$ cat config.mk
export PLATFORM = ihp-sg13g2
export DESIGN_NAME = pointer_sequencer_flat
export DESIGN_NICKNAME = d
export VERILOG_FILES = /design/src/rtl/pointer_sequencer_pkg.sv /design/src/rtl/pointer_sequencer_if.sv /design/src/rtl/pointer_sequencer_tc_counter.sv /design/src/rtl/pointer_sequencer.sv /design/src/flat_wrapper.sv
export SDC_FILE = /design/constraint.sdc
export NUM_CORES = 1
export LEC_CHECK = 0
export BUFFER_PORTS_ARGS = -buffer_cell sg13g2_buf_2
export CAP_MARGIN = 20
export CORE_MARGIN = 20
export CORE_UTILIZATION = 63
export CTS_CLUSTER_DIAMETER = 100
export CTS_CLUSTER_SIZE = 7
export DETAILED_ROUTE_END_ITERATION = 12
export PLACE_DENSITY = 0.93
export SYNTH_ARGS = -nofsm -noshare
export SYNTH_HDL_FRONTEND = slang
export SYNTH_SLANG_ARGS = --single-unit
$ cat constraint.sdc
create_clock -name Clk -period 3.2 [get_ports Clk]
set_input_delay 0.32 -clock Clk [delete_from_list [all_inputs] [get_ports Clk]]
set_output_delay 0.32 -clock Clk [all_outputs]
set_load 0.02 [all_outputs]
$ cat src/rtl/pointer_sequencer_pkg.sv
// ============================================================================
//  Module      : pointer_sequencer_pkg
//  Description : Shared constants for the matrix pointer sequencer: FSM state
//                encoding and default count width.
//  Revision    : 1.0 - initial release
// ============================================================================
`default_nettype none

package pointer_sequencer_pkg;

    localparam int DEFAULT_W = 8;

    localparam logic [1:0] c_ST_IDLE = 2'd0;
    localparam logic [1:0] c_ST_RUN  = 2'd1;
    localparam logic [1:0] c_ST_DONE = 2'd2;

endpackage

`default_nettype wire

$ cat src/rtl/pointer_sequencer_if.sv
// ============================================================================
//  Module      : pointer_sequencer_if
//  Description : Processor-side bus and pointer strobe bundle for the
//                matrix pointer sequencer.
//  Revision    : 1.0 - initial release
// ============================================================================
`default_nettype none

import pointer_sequencer_pkg::*;

interface pointer_sequencer_if #(
    parameter int W = DEFAULT_W
);
    logic [W-1:0] BusOut;
    logic         Wen_R;
    logic         Wen_C;
    logic         Start;
    logic         Step;
    logic         CP_INC;
    logic         CP_REW;
    logic         RP_INC;
    logic         RP_REW;
    logic         Busy;
    logic         Done;
    logic         Err;
    logic         Col_last;
    logic         Row_last;

    modport master (
        output BusOut, Wen_R, Wen_C, Start, Step,
        input  CP_INC, CP_REW, RP_INC, RP_REW, Busy, Done, Err, Col_last, Row_last
    );

    modport slave (
        input  BusOut, Wen_R, Wen_C, Start, Step,
        output CP_INC, CP_REW, RP_INC, RP_REW, Busy, Done, Err, Col_last, Row_last
    );
endinterface

`default_nettype wire

$ cat src/rtl/pointer_sequencer_tc_counter.sv
// ============================================================================
//  Module      : tc_counter
//  Description : W-bit up counter with synchronous clear and a terminal
//                compare flag (count == limit - 1).
//  Revision    : 1.0 - initial release
// ============================================================================
`default_nettype none

import pointer_sequencer_pkg::*;

module tc_counter #(
    parameter int W = DEFAULT_W
) (
    input  wire logic         clk,
    input  wire logic         rst,
    input  wire logic         i_clr,
    input  wire logic         i_inc,
    input  wire logic [W-1:0] i_limit,
    output logic              o_tc
);
    localparam logic [W-1:0] c_ONE = {{(W-1){1'b0}}, 1'b1};

    logic [W-1:0] r_cnt;

    // Count up on increment; clear takes priority so a wrap-to-zero rewind wins.
    always_ff @(posedge clk) begin
        if (rst || i_clr) begin
            r_cnt <= '0;
        end else if (i_inc) begin
            r_cnt <= r_cnt + c_ONE;
        end
    end

    // Terminal compare in W-bit unsigned arithmetic; the counter never passes limit-1.
    assign o_tc = (r_cnt == (i_limit - c_ONE));

endmodule

`default_nettype wire

$ cat src/rtl/pointer_sequencer.sv
// ============================================================================
//  Module      : pointer_sequencer
//  Description : Walks a rows x cols matrix one element per Step, issuing
//                registered increment/rewind strobes to the column and row
//                pointer registers.
//  Revision    : 1.0 - initial release
// ============================================================================
`default_nettype none

import pointer_sequencer_pkg::*;

module pointer_sequencer #(
    parameter int W = DEFAULT_W
) (
    input  wire logic          Clk,
    input  wire logic          RST,
    pointer_sequencer_if.slave bus
);
    logic [W-1:0] r_rows;
    logic [W-1:0] r_cols;
    logic [1:0]   r_state;
    logic [1:0]   w_next;

    logic w_idle, w_run, w_done_st, w_start_ok, w_adv, w_c_tc, w_r_tc;
    logic w_c_clr, w_c_inc, w_r_clr, w_r_inc;
    logic w_cp_inc, w_cp_rew, w_rp_inc, w_rp_rew, w_err, w_busy, w_done;
    logic r_cp_inc, r_cp_rew, r_rp_inc, r_rp_rew, r_err, r_busy, r_done;

    assign w_idle     = (r_state == c_ST_IDLE);
    assign w_run      = (r_state == c_ST_RUN);
    assign w_done_st  = (r_state == c_ST_DONE);
    assign w_start_ok = bus.Start && (r_rows != '0) && (r_cols != '0);
    assign w_adv      = w_run && bus.Step;

    // Dimension registers; a Start in the same cycle still sees the old values.
    always_ff @(posedge Clk) begin
        if (RST) begin
            r_rows <= '0;
            r_cols <= '0;
        end else begin
            if (bus.Wen_R) r_rows <= bus.BusOut;
            if (bus.Wen_C) r_cols <= bus.BusOut;
        end
    end

    // Counter control: both cleared on a good Start, column rewinds at row end.
    assign w_c_clr = (w_idle && w_start_ok) || (w_adv && w_c_tc);
    assign w_c_inc = w_adv && !w_c_tc;
    assign w_r_clr = w_idle && w_start_ok;
    assign w_r_inc = w_adv && w_c_tc && !w_r_tc;

    tc_counter #(.W(W)) u_col_cnt (
        .clk     (Clk),
        .rst     (RST),
        .i_clr   (w_c_clr),
        .i_inc   (w_c_inc),
        .i_limit (r_cols),
        .o_tc    (w_c_tc)
    );

    tc_counter #(.W(W)) u_row_cnt (
        .clk     (Clk),
        .rst     (RST),
        .i_clr   (w_r_clr),
        .i_inc   (w_r_inc),
        .i_limit (r_rows),
        .o_tc    (w_r_tc)
    );

    // State register.
    always_ff @(posedge Clk) begin
        if (RST) r_state <= c_ST_IDLE;
        else     r_state <= w_next;
    end

    // Next-state: Start only matters in IDLE, Step only in RUN, DONE is one cycle.
    always_comb begin
        w_next = r_state;
        case (r_state)
            c_ST_IDLE: if (w_start_ok) w_next = c_ST_RUN;
            c_ST_RUN:  if (w_adv && w_c_tc && w_r_tc) w_next = c_ST_DONE;
            c_ST_DONE: w_next = c_ST_IDLE;
            default:   w_next = c_ST_IDLE;
        endcase
    end

    // Output decode: next values of the registered strobes and flags.
    always_comb begin
        w_cp_inc = w_adv && !w_c_tc;
        w_cp_rew = w_adv && w_c_tc;
        w_rp_inc = w_adv && w_c_tc && !w_r_tc;
        w_rp_rew = w_adv && w_c_tc && w_r_tc;
        w_err    = w_idle && bus.Start && !w_start_ok;
        w_busy   = (w_next == c_ST_RUN);
        w_done   = w_done_st;
    end

    // Output registers; each strobe is a single-cycle pulse.
    always_ff @(posedge Clk) begin
        if (RST) begin
            r_cp_inc <= 1'b0;
            r_cp_rew <= 1'b0;
            r_rp_inc <= 1'b0;
            r_rp_rew <= 1'b0;
            r_err    <= 1'b0;
            r_busy   <= 1'b0;
            r_done   <= 1'b0;
        end else begin
            r_cp_inc <= w_cp_inc;
            r_cp_rew <= w_cp_rew;
            r_rp_inc <= w_rp_inc;
            r_rp_rew <= w_rp_rew;
            r_err    <= w_err;
            r_busy   <= w_busy;
            r_done   <= w_done;
        end
    end

    assign bus.CP_INC   = r_cp_inc;
    assign bus.CP_REW   = r_cp_rew;
    assign bus.RP_INC   = r_rp_inc;
    assign bus.RP_REW   = r_rp_rew;
    assign bus.Err      = r_err;
    assign bus.Busy     = r_busy;
    assign bus.Done     = r_done;
    assign bus.Col_last = w_run && w_c_tc;
    assign bus.Row_last = w_run && w_r_tc;

endmodule

`default_nettype wire

$ cat src/flat_wrapper.sv
// flat-port wrapper written by rule: the top's interface ports become plain ports
module pointer_sequencer_flat 
#(
    parameter int W = DEFAULT_W
)
  (Clk, RST, bus_BusOut, bus_Wen_R, bus_Wen_C, bus_Start, bus_Step, bus_CP_INC, bus_CP_REW, bus_RP_INC, bus_RP_REW, bus_Busy, bus_Done, bus_Err, bus_Col_last, bus_Row_last);
  pointer_sequencer_if #(.W(W)) bus_i ();
  input  wire logic Clk;
  input  wire logic RST;
  input wire logic [$bits(bus_i.BusOut)-1:0] bus_BusOut;
  input wire logic [$bits(bus_i.Wen_R)-1:0] bus_Wen_R;
  input wire logic [$bits(bus_i.Wen_C)-1:0] bus_Wen_C;
  input wire logic [$bits(bus_i.Start)-1:0] bus_Start;
  input wire logic [$bits(bus_i.Step)-1:0] bus_Step;
  output wire logic [$bits(bus_i.CP_INC)-1:0] bus_CP_INC;
  output wire logic [$bits(bus_i.CP_REW)-1:0] bus_CP_REW;
  output wire logic [$bits(bus_i.RP_INC)-1:0] bus_RP_INC;
  output wire logic [$bits(bus_i.RP_REW)-1:0] bus_RP_REW;
  output wire logic [$bits(bus_i.Busy)-1:0] bus_Busy;
  output wire logic [$bits(bus_i.Done)-1:0] bus_Done;
  output wire logic [$bits(bus_i.Err)-1:0] bus_Err;
  output wire logic [$bits(bus_i.Col_last)-1:0] bus_Col_last;
  output wire logic [$bits(bus_i.Row_last)-1:0] bus_Row_last;
  assign bus_i.BusOut = bus_BusOut;
  assign bus_i.Wen_R = bus_Wen_R;
  assign bus_i.Wen_C = bus_Wen_C;
  assign bus_i.Start = bus_Start;
  assign bus_i.Step = bus_Step;
  assign bus_CP_INC = bus_i.CP_INC;
  assign bus_CP_REW = bus_i.CP_REW;
  assign bus_RP_INC = bus_i.RP_INC;
  assign bus_RP_REW = bus_i.RP_REW;
  assign bus_Busy = bus_i.Busy;
  assign bus_Done = bus_i.Done;
  assign bus_Err = bus_i.Err;
  assign bus_Col_last = bus_i.Col_last;
  assign bus_Row_last = bus_i.Row_last;
  pointer_sequencer #(.W(W)) u_core (.Clk(Clk), .RST(RST), .bus(bus_i));
endmodule
==> results of run 1 <==
layout make-up:
type	instances	area, um2	area share (%)
Clock buffer	9	131	2.79
Tie cell	39	283	6.05
Inverter	12	65.3	1.40
Timing Repair Buffer	31	265	5.66
Clock inverter	1	5.44	0.116
Multi-Input combinational cell	202	2020	43.2
Sequential cell	39	1910	40.8
metrics by stage:
step | util, % | hold WS [ps]
final | 77.2 | 251
after detailed placement | 75.0 | 303
after floorplan | - | 298
after CTS | 77.2 | 244
after global placement | 75.0 | 301
after global routing | 77.2 | 241
how the worst min path moves through the flow:
stage                              startpoint                   endpoint
CTS                                       RST            u_core.bus.Done
global route                              RST            u_core.bus.Done
detailed placement          u_core.bus.RP_REW            u_core.bus.Done
finish                                    RST            u_core.bus.Done
global placement            u_core.bus.RP_REW            u_core.bus.Done
floorplan           u_core.u_col_cnt.r_cnt[7]  u_core.u_col_cnt.r_cnt[7]
power breakdown:
group	switching (W)	internal, W
clock network	0.000106	0.000104
logic	0.0000476	0.0000329
registers	0.0000103	0.000675
total	0.000164	0.000812
layer usage:
| layer | share of wire, % | track usage, % | vias to the layer above | routed length (um) |
|---|---|---|---|---|
| Metal4 | 1.8 | 0 | 0 | 116 |
| Metal5 | 0 | 0 | - | 0 |
| Metal1 | - | - | 1052 | - |
| Metal3 | 45 | 10.5 | 26 | 2900 |
| Metal2 | 53 | 17.3 | 863 | 3450 |
cell usage in the layout, fill, tap and decap left out, types with 5 or more instances in the layout:
cell type	Yosys	layout
and2_1	11	11
nand4_1	7	7
a21oi_1	33	33
nand2_1	22	22
inv_1	12	13
nor3_1	10	10
nor2b_1	7	7
buf_1	8	9
nor2_1	22	22
o21ai_1	13	13
dfrbpq_1	39	39
and3_1	8	8
xnor2_1	8	8
buf_2	1	22
buf_4	1	9
tiehi	1	39
a21o_1	5	5
mux2_1	6	6
nand2b_1	17	17
nand3_1	5	5
sequential cells by signal, summed over array words and instances (netlist names):
name	flops
u_core.bus.Done	1
u_core.bus.CP_INC	1
u_core.r_cols	8
u_core.bus.RP_REW	1
u_core.bus.RP_INC	1
u_core.bus.CP_REW	1
u_core.r_rows	8
u_core.bus.Busy	1
u_core.u_row_cnt.r_cnt	8
u_core.bus.Err	1
u_core.u_col_cnt.r_cnt	8
cell families (layout without fill, tap and decap cells):
kind of cell	Yosys count	count (layout)	synth area share, %
and+or+nand+nor	127	127	28.9
xor gates and xnor gates	12	12	4.26
AOI/OAI and AO/OA	57	57	13.6
other	1	39	0.178
DFF	39	39	46.8
buffers and inverters	22	53	3.60
muxes	6	6	2.66
worst max-delay path, cell delays in order (launching register included):
cell and delay (ps):
dfrbpq_1 230, or4_1 240, nor3_1 250, xnor2_1 110, a221oi_1 290, nor2_1 170, and2_1 110, buf_2 90
==> results.tsv, run 1 <==
metric	value	unit
PostCTS Resize Cnt	0	
critical path arrival	1720	ps
Die H	121	um
VDD IR-drop max	0.00151	V
Yosys cell types	30	
vias in the first global route	1935	
Initial Util	67.4	%
RePlAce Congestion	0.527	
R2R Path End	u_core.u_row_cnt.r_cnt[1]	
status	finished, final reports clean	
crit path from	u_core.r_rows[0]	
clock latency on the worst-skew pair	220	ps
vias per cell	5.83	
GRT Total Usage	6.73	%
cell taking the most area after synthesis	dfrbpq_1	
root buffer cell	buf_4	
I/O Pins	23	
Setup crit end	bus_Row_last	
R2R Setup Slk	1310	ps
Post-Synthesis Cells	264	
remaining antenna violation count	0	
grt ovf	0	
clk sinks	39	
CTS tree	built	
number of synthesized register bits	39	
Layout Cells excl Fill	333	
max-slew violation count	0	
share of Yosys cell area claimed by the top area cell type	46.8	%
DP Area	4550	um2
Die ar.	14500	um2
largest net degree at the start of global routing	9	
ant diodes	0	
CTS Hold Bufs	0	
Finished Cell Area	4680	um2
htree depth	3	
R2R cell count	8	
DR iter-0 viols	72	
worst-path maximum fanout	6	
crit path kind	register to primary output	
FMAX	491	MHz
first-pass GRT wire length	10900	um
Core Rows	20	
DRC Markers	0	
max-fanout violation count	0	
drt wl/cell	19.4	um
CP startpoint kind	register	
PortBufs	22	
Worst setup EP type	primary output	
final setup slack of the worst path	1160	ps
WP data required	2880	ps
Tcrit/Tclk final	63.6	%
Place WS	1350	ps
Worst slew margin	85.7	%
top post-synthesis cells by area	dfrbpq_1 (47%), a21oi_1 (7.3%), nand2_1 (3.9%)	
worst-margin pin slew	359	ps
Die Wd	121	um
Post-DP HPWL	5150	um
setup tns final	0	ps
fin nets	348	
TritonRoute pass-1 iters	4	
Ys Warns	1	
hold depth	2	
post-synthesis sequential area ratio	46.8	%
Setup Fix Bufs, Post-CTS	0	
Max Cap Viol	0	
placed insts	323	
skew final	4.05	ps
Tapcells	0	
Static Leak	106	nW
Core Area	6060	um2
Mapped Area	4090	um2
most frequent cells after synthesis	dfrbpq_1 (39), a21oi_1 (33), nand2_1 (22), nor2_1 (22), nand2b_1 (17)	
pwr/cell area	208	nW/um2
Filler cells	268	
Critical R2R Launch	u_core.r_cols[1]	
antenna violations before repair	0	
Finish-stage setup viols	0	
Tmin final	2040	ps
HP Class	input port to register	
clock buffer depth	2	
Top FF cell, synth	dfrbpq_1	
count leader, synth	dfrbpq_1	
Fin. Hold Viols	0	
Clock Pin Slew Worst Setup and Hold Paths	40	ps
DR vias	1941	
final WL	6470	um
CTS buffer count	9	
area delta synth->final	14.6	%
total power	0.000976	W
RSZ-0062 raised after global routing	false	
fraction of layout cells with a size suffix above 1	9.61	%
Mean Syn Cell Area	15.5	um2
(Power assumes the default switching activity.)
==> run 2, diff against run 1 <==
ABC_AREA = 1   (was default)
CORE_UTILIZATION = 53   (was 63)
PLACE_DENSITY = 0.83   (was 0.93)
clock period = 1.7 ns   (was 3.2 ns; I/O delays follow)
==> results.tsv, run 2 <==
metric	value	unit	change
placed insts	369		was 323
DP Area	4630	um2	was 4550 um2
multi-input combinational cell area	2010	um2	was 2020 um2
count leader, synth	nand2_1		was dfrbpq_1
most frequent cells in the layout	nand2_1 (65), tiehi (39), inv_1 (36)		was dfrbpq_1 (39), tiehi (39), a21oi_1 (33)
antenna violations before repair	0		unchanged
power share of the clock group	21.3	%	was 21.5%
clock latency on the worst-skew pair	230	ps	was 220 ps
xor/xnor cell area share of the yosys netlist	6.66	%	was 4.26%
RePlAce Congestion	0.474		was 0.527
GRT Total Usage	6.07	%	was 6.73%
Tmin final	1630	ps	
critical path arrival	1460	ps	was 1720 ps
hold worst-path end	u_core.bus.Err		was u_core.bus.Done
most common cell after layout, fill and taps aside	nand2_1		
Max Cap Viol	0		unchanged
max-fanout violation count	0		unchanged
DR iter-0 viols	97		was 72
R2R Setup Slk	130	ps	was 1310 ps
Net Sw Frac	18.5	%	was 16.8%
R2R cell count	13		was 8
fraction of layout cells with a size suffix above 1	18.7	%	was 9.61%
skew final	10.0	ps	was 4.05 ps
remaining antenna violation count	0		unchanged
vias per cell	5.13		was 5.83
Yosys cell types	22		was 30
cell taking the most area after synthesis	dfrbpq_1		unchanged
Worst slew margin	92.7	%	was 85.7%
NetSw	0.000353	W	was 0.000164 W
Filler cells	374		was 268
Mapped Area	4140	um2	was 4090 um2
vias in the first global route	1955		was 1,935
hold depth	2		unchanged
top post-synthesis cells by area	dfrbpq_1 (46%), nand2_1 (13%), a21oi_1 (6.6%)		was dfrbpq_1 (47%), a21oi_1 (7.3%), nand2_1 (3.9%)
worst hold slack	94.5	ps	was 251 ps
WP data required	1530	ps	was 2880 ps
status	finished, final reports clean		unchanged
crit path kind	register to primary output		unchanged
TritonRoute pass-1 iters	4		unchanged
Initial Util	56.7	%	was 67.4%
compound-cell area share of the yosys netlist	10.7	%	was 13.6%
HP Class	input port to register		unchanged
Post-Synthesis Cells	305		was 264
DR vias	2030		was 1,941
area delta synth->final	20.3	%	was 14.6%
Clock Pin Slew Worst Setup and Hold Paths	40	ps	about the same
Fin. Hold Viols	0		unchanged
WL Metal3	2830	um	was 2900 um
Layout Cells excl Fill	396		was 333
drt wl/cell	17.5	um	was 19.4 um
Hold Crit Start	RST		unchanged
CP startpoint kind	register		unchanged
max-slew violation count	0		unchanged
internal power	0.00155	W	was 0.000812 W
final WL	6950	um	was 6470 um
Ys Warns	1		unchanged
Post-DP HPWL	5240	um	was 5150 um
R2R Path End	u_core.u_row_cnt.r_cnt[7]		was u_core.u_row_cnt.r_cnt[1]
RSZ-0062 raised after global routing	true		was false
Finish-stage setup viols	0		unchanged
post-synthesis sequential area ratio	46.1	%	was 46.8%
Worst setup EP type	primary output		unchanged
Tcrit/Tclk final	95.7	%	
Reg area	1920	um2	was 1910 um2
multiplexer area fraction after synthesis	0	%	was 2.66%
Mean Syn Cell Area	13.6	um2	was 15.5 um2
clock buffer depth	2		unchanged
CTS buffer count	9		unchanged
FMAX	615	MHz	
Die ar.	16500	um2	was 14,500 um2
worst-path maximum fanout	4		was 6
Core Area	7300	um2	was 6060 um2
htree depth	3		unchanged
CTS tree	built		unchanged
PortBufs	22		unchanged
pwr/cell area	382	nW/um2	was 208 nW/um2
largest family of logic cells by synthesized area	simple AND/OR/NAND/NOR gates		unchanged
Static Leak	167	nW	was 106 nW
simple-gate portion of the synthesized area	29.7	%	was 28.9%
number of synthesized register bits	39		unchanged
Tapcells	0		unchanged
Metal2 Wirelength	3910	um	was 3450 um
fin nets	411		was 348
largest net degree at the start of global routing	9		unchanged
root buffer cell	buf_4		unchanged
VDD IR-drop max	0.00984	V	was 0.00151 V
most frequent cells after synthesis	nand2_1 (77), dfrbpq_1 (39), inv_1 (37)		was dfrbpq_1 (39), a21oi_1 (33), nand2_1 (22), nor2_1 (22), nand2b_1 (17)
grt ovf	0		unchanged
I/O Pins	23		unchanged
Gate power share	11.0	%	was 8.3%
DRC Markers	0		unchanged
Die H	128	um	was 121 um
Finished Cell Area	4980	um2	was 4680 um2
Die Wd	128	um	was 121 um
first-pass GRT wire length	11300	um	was 10,900 um
WL Metal4	212	um	was 116 um
worst-margin pin slew	183	ps	was 359 ps
clk sinks	39		unchanged
share of Yosys cell area claimed by the top area cell type	46.1	%	was 46.8%
Core Rows	22		was 20
Critical R2R Launch	u_core.r_rows[1]		was u_core.r_cols[1]
Top FF cell, synth	dfrbpq_1		unchanged
ant diodes	0		unchanged
sequential share of power	67.7	%	was 70.2%
[run 2: changes by cell type after synthesis, moves of 8 or more]
| cell | before | now |
|---|---|---|
| nand2b_1 | 17 | 2 |
| nand2_1 | 22 | 77 |
| inv_1 | 12 | 37 |
| and3_1 | 8 | 0 |
| and2_1 | 11 | 1 |
| nand3_1 | 5 | 22 |
[run 2: cell families (layout without fill, tap and decap cells)]
kind of cell              Yosys count  count (layout)
AOI/OAI and AO/OA                  49              49
xor gates and xnor gates           19              19
buffers and inverters              44              97
DFF                                39              39
other                               1              39
and+or+nand+nor                   153             153
[run 2: layout make-up]
class | count | share of cell area, %
clock buffer | 9 | 2.62
clock inverter | 1 | 0.109
inverter | 39 | 4.48
multi-input combinational | 221 | 40.3
sequential | 39 | 38.5
tie | 39 | 5.68
timing repair buffer | 48 | 8.37
[run 2: worst max path at each step]
stage	startpoint	endpoint	slack, ps	cells after the start
after floorplan	u_core.r_rows[0]	bus_Row_last	340	10
after global placement	u_core.r_rows[0]	bus_Row_last	160	11
after detailed placement	u_core.r_cols[1]	u_core.u_row_cnt.r_cnt[2]	80	12
after CTS	u_core.r_rows[1]	bus_Row_last	0.6	13
after global routing	u_core.r_rows[1]	u_core.u_row_cnt.r_cnt[7]	-40	13
final	u_core.r_rows[1]	bus_Row_last	70	13
[run 2: power by group through the flow]
stage / Sequential [W] / Combinational, W / Clock (W)
after floorplan: 0.00130 / 0.000131 / 0
after global placement: 0.00130 / 0.000174 / 0
after detailed placement: 0.00130 / 0.000180 / 0
after CTS: 0.00129 / 0.000185 / 0.000417
after global routing: 0.00129 / 0.000236 / 0.000464
final: 0.00129 / 0.000209 / 0.000405
[run 2: worst max-delay path, stage by stage (launching register included)]
cell and delay, ps:
dfrbpq_2 210, nor2_2 80, buf_1 100, nand4_1 100, buf_2 110, nand2_1 40, nand2_1 70, xnor2_1 110
nor2_2 70, nand2_2 50, nor2_2 90, inv_4 40, nor2b_1 50, buf_2 110
[run 2: metrics by stage]
stage	power (W)	setup WS, ps	TNS [ps]	utilization (%)
floorplan	0.00143	339	0	-
global placement	0.00148	156	0	63.4
detailed placement	0.00148	76.9	0	63.4
CTS	0.00189	0.612	0	65.5
global route	0.00199	-40.9	-112	68.2
finish	0.00191	73.7	0	68.2
[run 2: layer usage]
metal,global-route usage (%),up-vias,part of all wire [%]
Metal5,0,-,0
Metal4,0,0,3.1
Metal3,9.02,48,41
Metal2,16.1,841,56
Metal1,-,1141,-
[run 2: timing repair]
item,in CTS,in global routing
hold buffers,0,0
gates resized for setup,0,26
setup buffers,3,14
pin swaps,3,21
setup endpoints to repair,1,22
==> run 3, diff against run 2 <==
PLACE_DENSITY = 0.84   (was 0.83)
SYNTH_HIERARCHICAL = 1   (was default)
==> results.tsv, run 3 <==
metric	value	unit	change
worst path cell trace	nor2_2 -> buf_2 -> nand2_2 -> nand2_2 -> nand3b_1 -> nand2_2 -> nand2_2 -> nor2_2 -> nand2_2 -> nor2_2 -> nand3_1 -> nor2_2 -> nand3_1 -> nor2_2 -> nand2_2 -> nor4_2 -> nand2_1 -> nor2b_1		was nor2_2 -> buf_1 -> nand4_1 -> buf_2 -> nand2_1 -> nand2_1 -> xnor2_1 -> nor2_2 -> nand2_2 -> nor2_2 -> inv_4 -> nor2b_1 -> buf_2
Core Rows	22		unchanged
internal power	0.00160	W	was 0.00155 W
CTS Hold Bufs	0		unchanged
Post-Synthesis Cells	292		was 305
most frequent cell on the critical path	nand2_2		was nor2_2
DR iter-0 viols	78		was 97
Post-DP HPWL	5220	um	was 5240 um
Tmin final	1790	ps	was 1630 ps
Clock Pin Slew Worst Setup and Hold Paths	40	ps	about the same
Static Leak	160	nW	was 167 nW
cell taking the most area after synthesis	dfrbpq_1		unchanged
Max Cap Viol	0		unchanged
Ys Warns	6		was 1
RePlAce Congestion	0.515		was 0.474
WP data required	1810	ps	was 1530 ps
Layout Cells excl Fill	400		was 396
first-pass GRT wire length	10800	um	was 11,300 um
fraction of layout cells with a size suffix above 1	20.8	%	was 18.7%
Top FF cell, synth	dfrbpq_1		unchanged
critical path arrival	1900	ps	was 1460 ps
Initial Util	55.8	%	was 56.7%
I/O Pins	23		unchanged
clock latency on the worst-skew pair	220	ps	was 230 ps
GRT busiest layer	Metal2		unchanged
Die H	127	um	was 128 um
Finish-stage setup viols	7		was 0
status	finished, violations left		was finished, final reports clean
largest net degree at the start of global routing	9		unchanged
count leader, synth	nand2_1		unchanged
Tapcells	0		unchanged
Place WS	-110	ps	was 76.9 ps
clk sinks	39		unchanged
HP Class	input port to register		unchanged
share of Yosys cell area claimed by the top area cell type	47.6	%	was 46.1%
DR vias	2036		was 2,030
number of synthesized register bits	39		unchanged
worst-margin pin slew	237	ps	was 183 ps
NetSw	0.000352	W	was 0.000353 W
hold depth	2		unchanged
clock buffer depth	2		unchanged
vias in the first global route	1949		was 1,955
Die Wd	127	um	was 128 um
root buffer cell	buf_4		unchanged
grt ovf	0		unchanged
area delta synth->final	26.1	%	was 20.3%
VDD IR-drop max	0.00332	V	was 0.00984 V
final WL	6810	um	was 6950 um
CP startpoint kind	register		unchanged
Tcrit/Tclk final	105	%	was 95.7%
Core Area	7190	um2	was 7300 um2
max-fanout violation count	0		unchanged
post-synthesis sequential area ratio	47.6	%	was 46.1%
CTS buffer count	9		unchanged
skew final	7.17	ps	was 10.0 ps
vias per cell	5.09		was 5.13
power share of the clock group	22.7	%	was 21.3%
Filler cells	339		was 374
GRT Total Usage	5.93	%	was 6.07%
worst-path maximum fanout	3		was 4
Metal2 usage	15.0	%	was 16.1%
R2R cell count	18		was 13
final setup slack of the worst path	-86.3	ps	was 73.7 ps
TritonRoute pass-1 iters	4		unchanged
antenna violations before repair	0		unchanged
ant diodes	0		unchanged
Yosys cell types	23		was 22
Mapped Area	4010	um2	was 4140 um2
sequential share of power	66.4	%	was 67.7%
fin nets	409		was 411
placed insts	375		was 369
remaining antenna violation count	0		unchanged
RSZ-0062 raised after global routing	true		unchanged
Net Sw Frac	18.1	%	was 18.5%
most frequent cells after synthesis	nand2_1 (52), inv_1 (44), dfrbpq_1 (39)		was nand2_1 (77), dfrbpq_1 (39), inv_1 (37)
FMAX	560	MHz	was 615 MHz
most frequent cells in the layout	nand2_1 (46), inv_1 (42), tiehi (39)		was nand2_1 (65), tiehi (39), inv_1 (36)
max-slew violation count	0		unchanged
GRT Metal3 Usage	9.36	%	was 9.02%
CTS tree	built		unchanged
Worst slew margin	90.5	%	was 92.7%
total power	0.00195	W	was 0.00191 W
top post-synthesis cells by area	dfrbpq_1 (48%), nand2_1 (9.4%), nor2_1 (6.5%)		was dfrbpq_1 (46%), nand2_1 (13%), a21oi_1 (6.6%)
htree depth	3		unchanged
Slowest-stage cell, CP	dfrbpq_2		unchanged
violated checks	setup timing		
Fin. Hold Viols	0		unchanged
Metal4 Use GR	0.119	%	was 0%
pwr/cell area	385	nW/um2	was 382 nW/um2
Mean Syn Cell Area	13.7	um2	was 13.6 um2
drt wl/cell	17.0	um	was 17.5 um
Critical Path Max Stage Delay	200	ps	was 210 ps
Gate power share	10.9	%	was 11.0%
most common cell after layout, fill and taps aside	nand2_1		unchanged
Worst setup EP type	register		was primary output
PortBufs	22		unchanged
DRC Markers	0		unchanged
crit path kind	register to register		was register to primary output
Die ar.	16100	um2	was 16,500 um2
run 3: cell count changes in the layout (fill, tap and decap cells not counted), sizes merged, moves of 3 or more:
cell	change
nor2	+9
xnor2	-3
nand2	-26
nor3	+15
nor2b	+4
a21oi	-12
inv	+7
buf	+19
nand3	-11
run 3: what timing repair did:
action,CTS,global route
setup buffers,5,9
cloned,0,0
pin swaps,9,15
gates resized for setup,17,17
setup endpoints to repair,7,17
run 3: critical path, delay by kind of cell (launching register included):
| family | cells | cell delay [ps] |
|---|---|---|
| and+or+nand+nor | 17 | 1360 |
| DFF | 1 | 200 |
| buffers and inverters | 1 | 100 |
run 3: kinds of logic after synthesis:
kind of cell / synth area share (%)
AND/OR/NAND/NOR: 30.5
AO/OA/AOI/OAI: 8.82
XOR/XNOR: 5.07
flip-flops: 47.6
buffers and inverters: 7.42
other: 0.543
run 3: final cells by class:
| class | count | area, um2 | share of cell area, % |
|---|---|---|---|
| clock buffer | 15 | 174 | 3.44 |
| clock inverter | 1 | 5.44 | 0.108 |
| inverter | 46 | 267 | 5.27 |
| multi-input combinational | 199 | 1890 | 37.3 |
| sequential | 39 | 1920 | 37.9 |
| tie | 39 | 283 | 5.59 |
| timing repair buffer | 61 | 526 | 10.4 |
run 3: per-layer routing:
layer	wire length, um	share of wire (%)	vias to the layer above
Metal3	2960	43	43
Metal5	0	0	-
Metal2	3600	53	867
Metal4	252	3.7	0
Metal1	-	-	1126
run 3: through the flow:
| stage | area [um2] | setup TNS [ps] | utilization [%] | hold WS, ps |
|---|---|---|---|---|
| 4_1_cts | 4950 | -245 | 68.9 | 79.0 |
| 5_1_grt | 5060 | -2030 | 70.4 | 69.8 |
| 2_1_floorplan | 4290 | -124 | - | 223 |
| 3_3_place_gp | 4670 | -32.8 | 65.0 | 296 |
| 6_report | 5060 | -279 | 70.4 | 89.6 |
| 3_5_place_dp | 4670 | -302 | 65.0 | 299 |
run 3: worst paths after layout:
| path | startpoint | end | slack [ps] |
|---|---|---|---|
| max | u_core/r_cols[1] | u_core/u_row_cnt/r_cnt[7] | -90 |
| min | bus_Wen_C | u_core/r_cols[5] | 90 |
| max reg2reg | u_core/r_cols[1] | u_core/u_row_cnt/r_cnt[7] | -90 |
| min reg2reg | u_core/u_col_cnt/r_cnt[4] | u_core/u_col_cnt/r_cnt[4] | 310 |
run 3: power by group through the flow:
| stage | clock (W) | sequential [W] | combinational (W) |
|---|---|---|---|
| 6_report | 0.000441 | 0.00129 | 0.000213 |
| 5_1_grt | 0.000488 | 0.00129 | 0.000239 |
| 4_1_cts | 0.000456 | 0.00129 | 0.000200 |
| 3_5_place_dp | 0 | 0.00131 | 0.000190 |
| 3_3_place_gp | 0 | 0.00130 | 0.000183 |
| 2_1_floorplan | 0 | 0.00131 | 0.000129 |
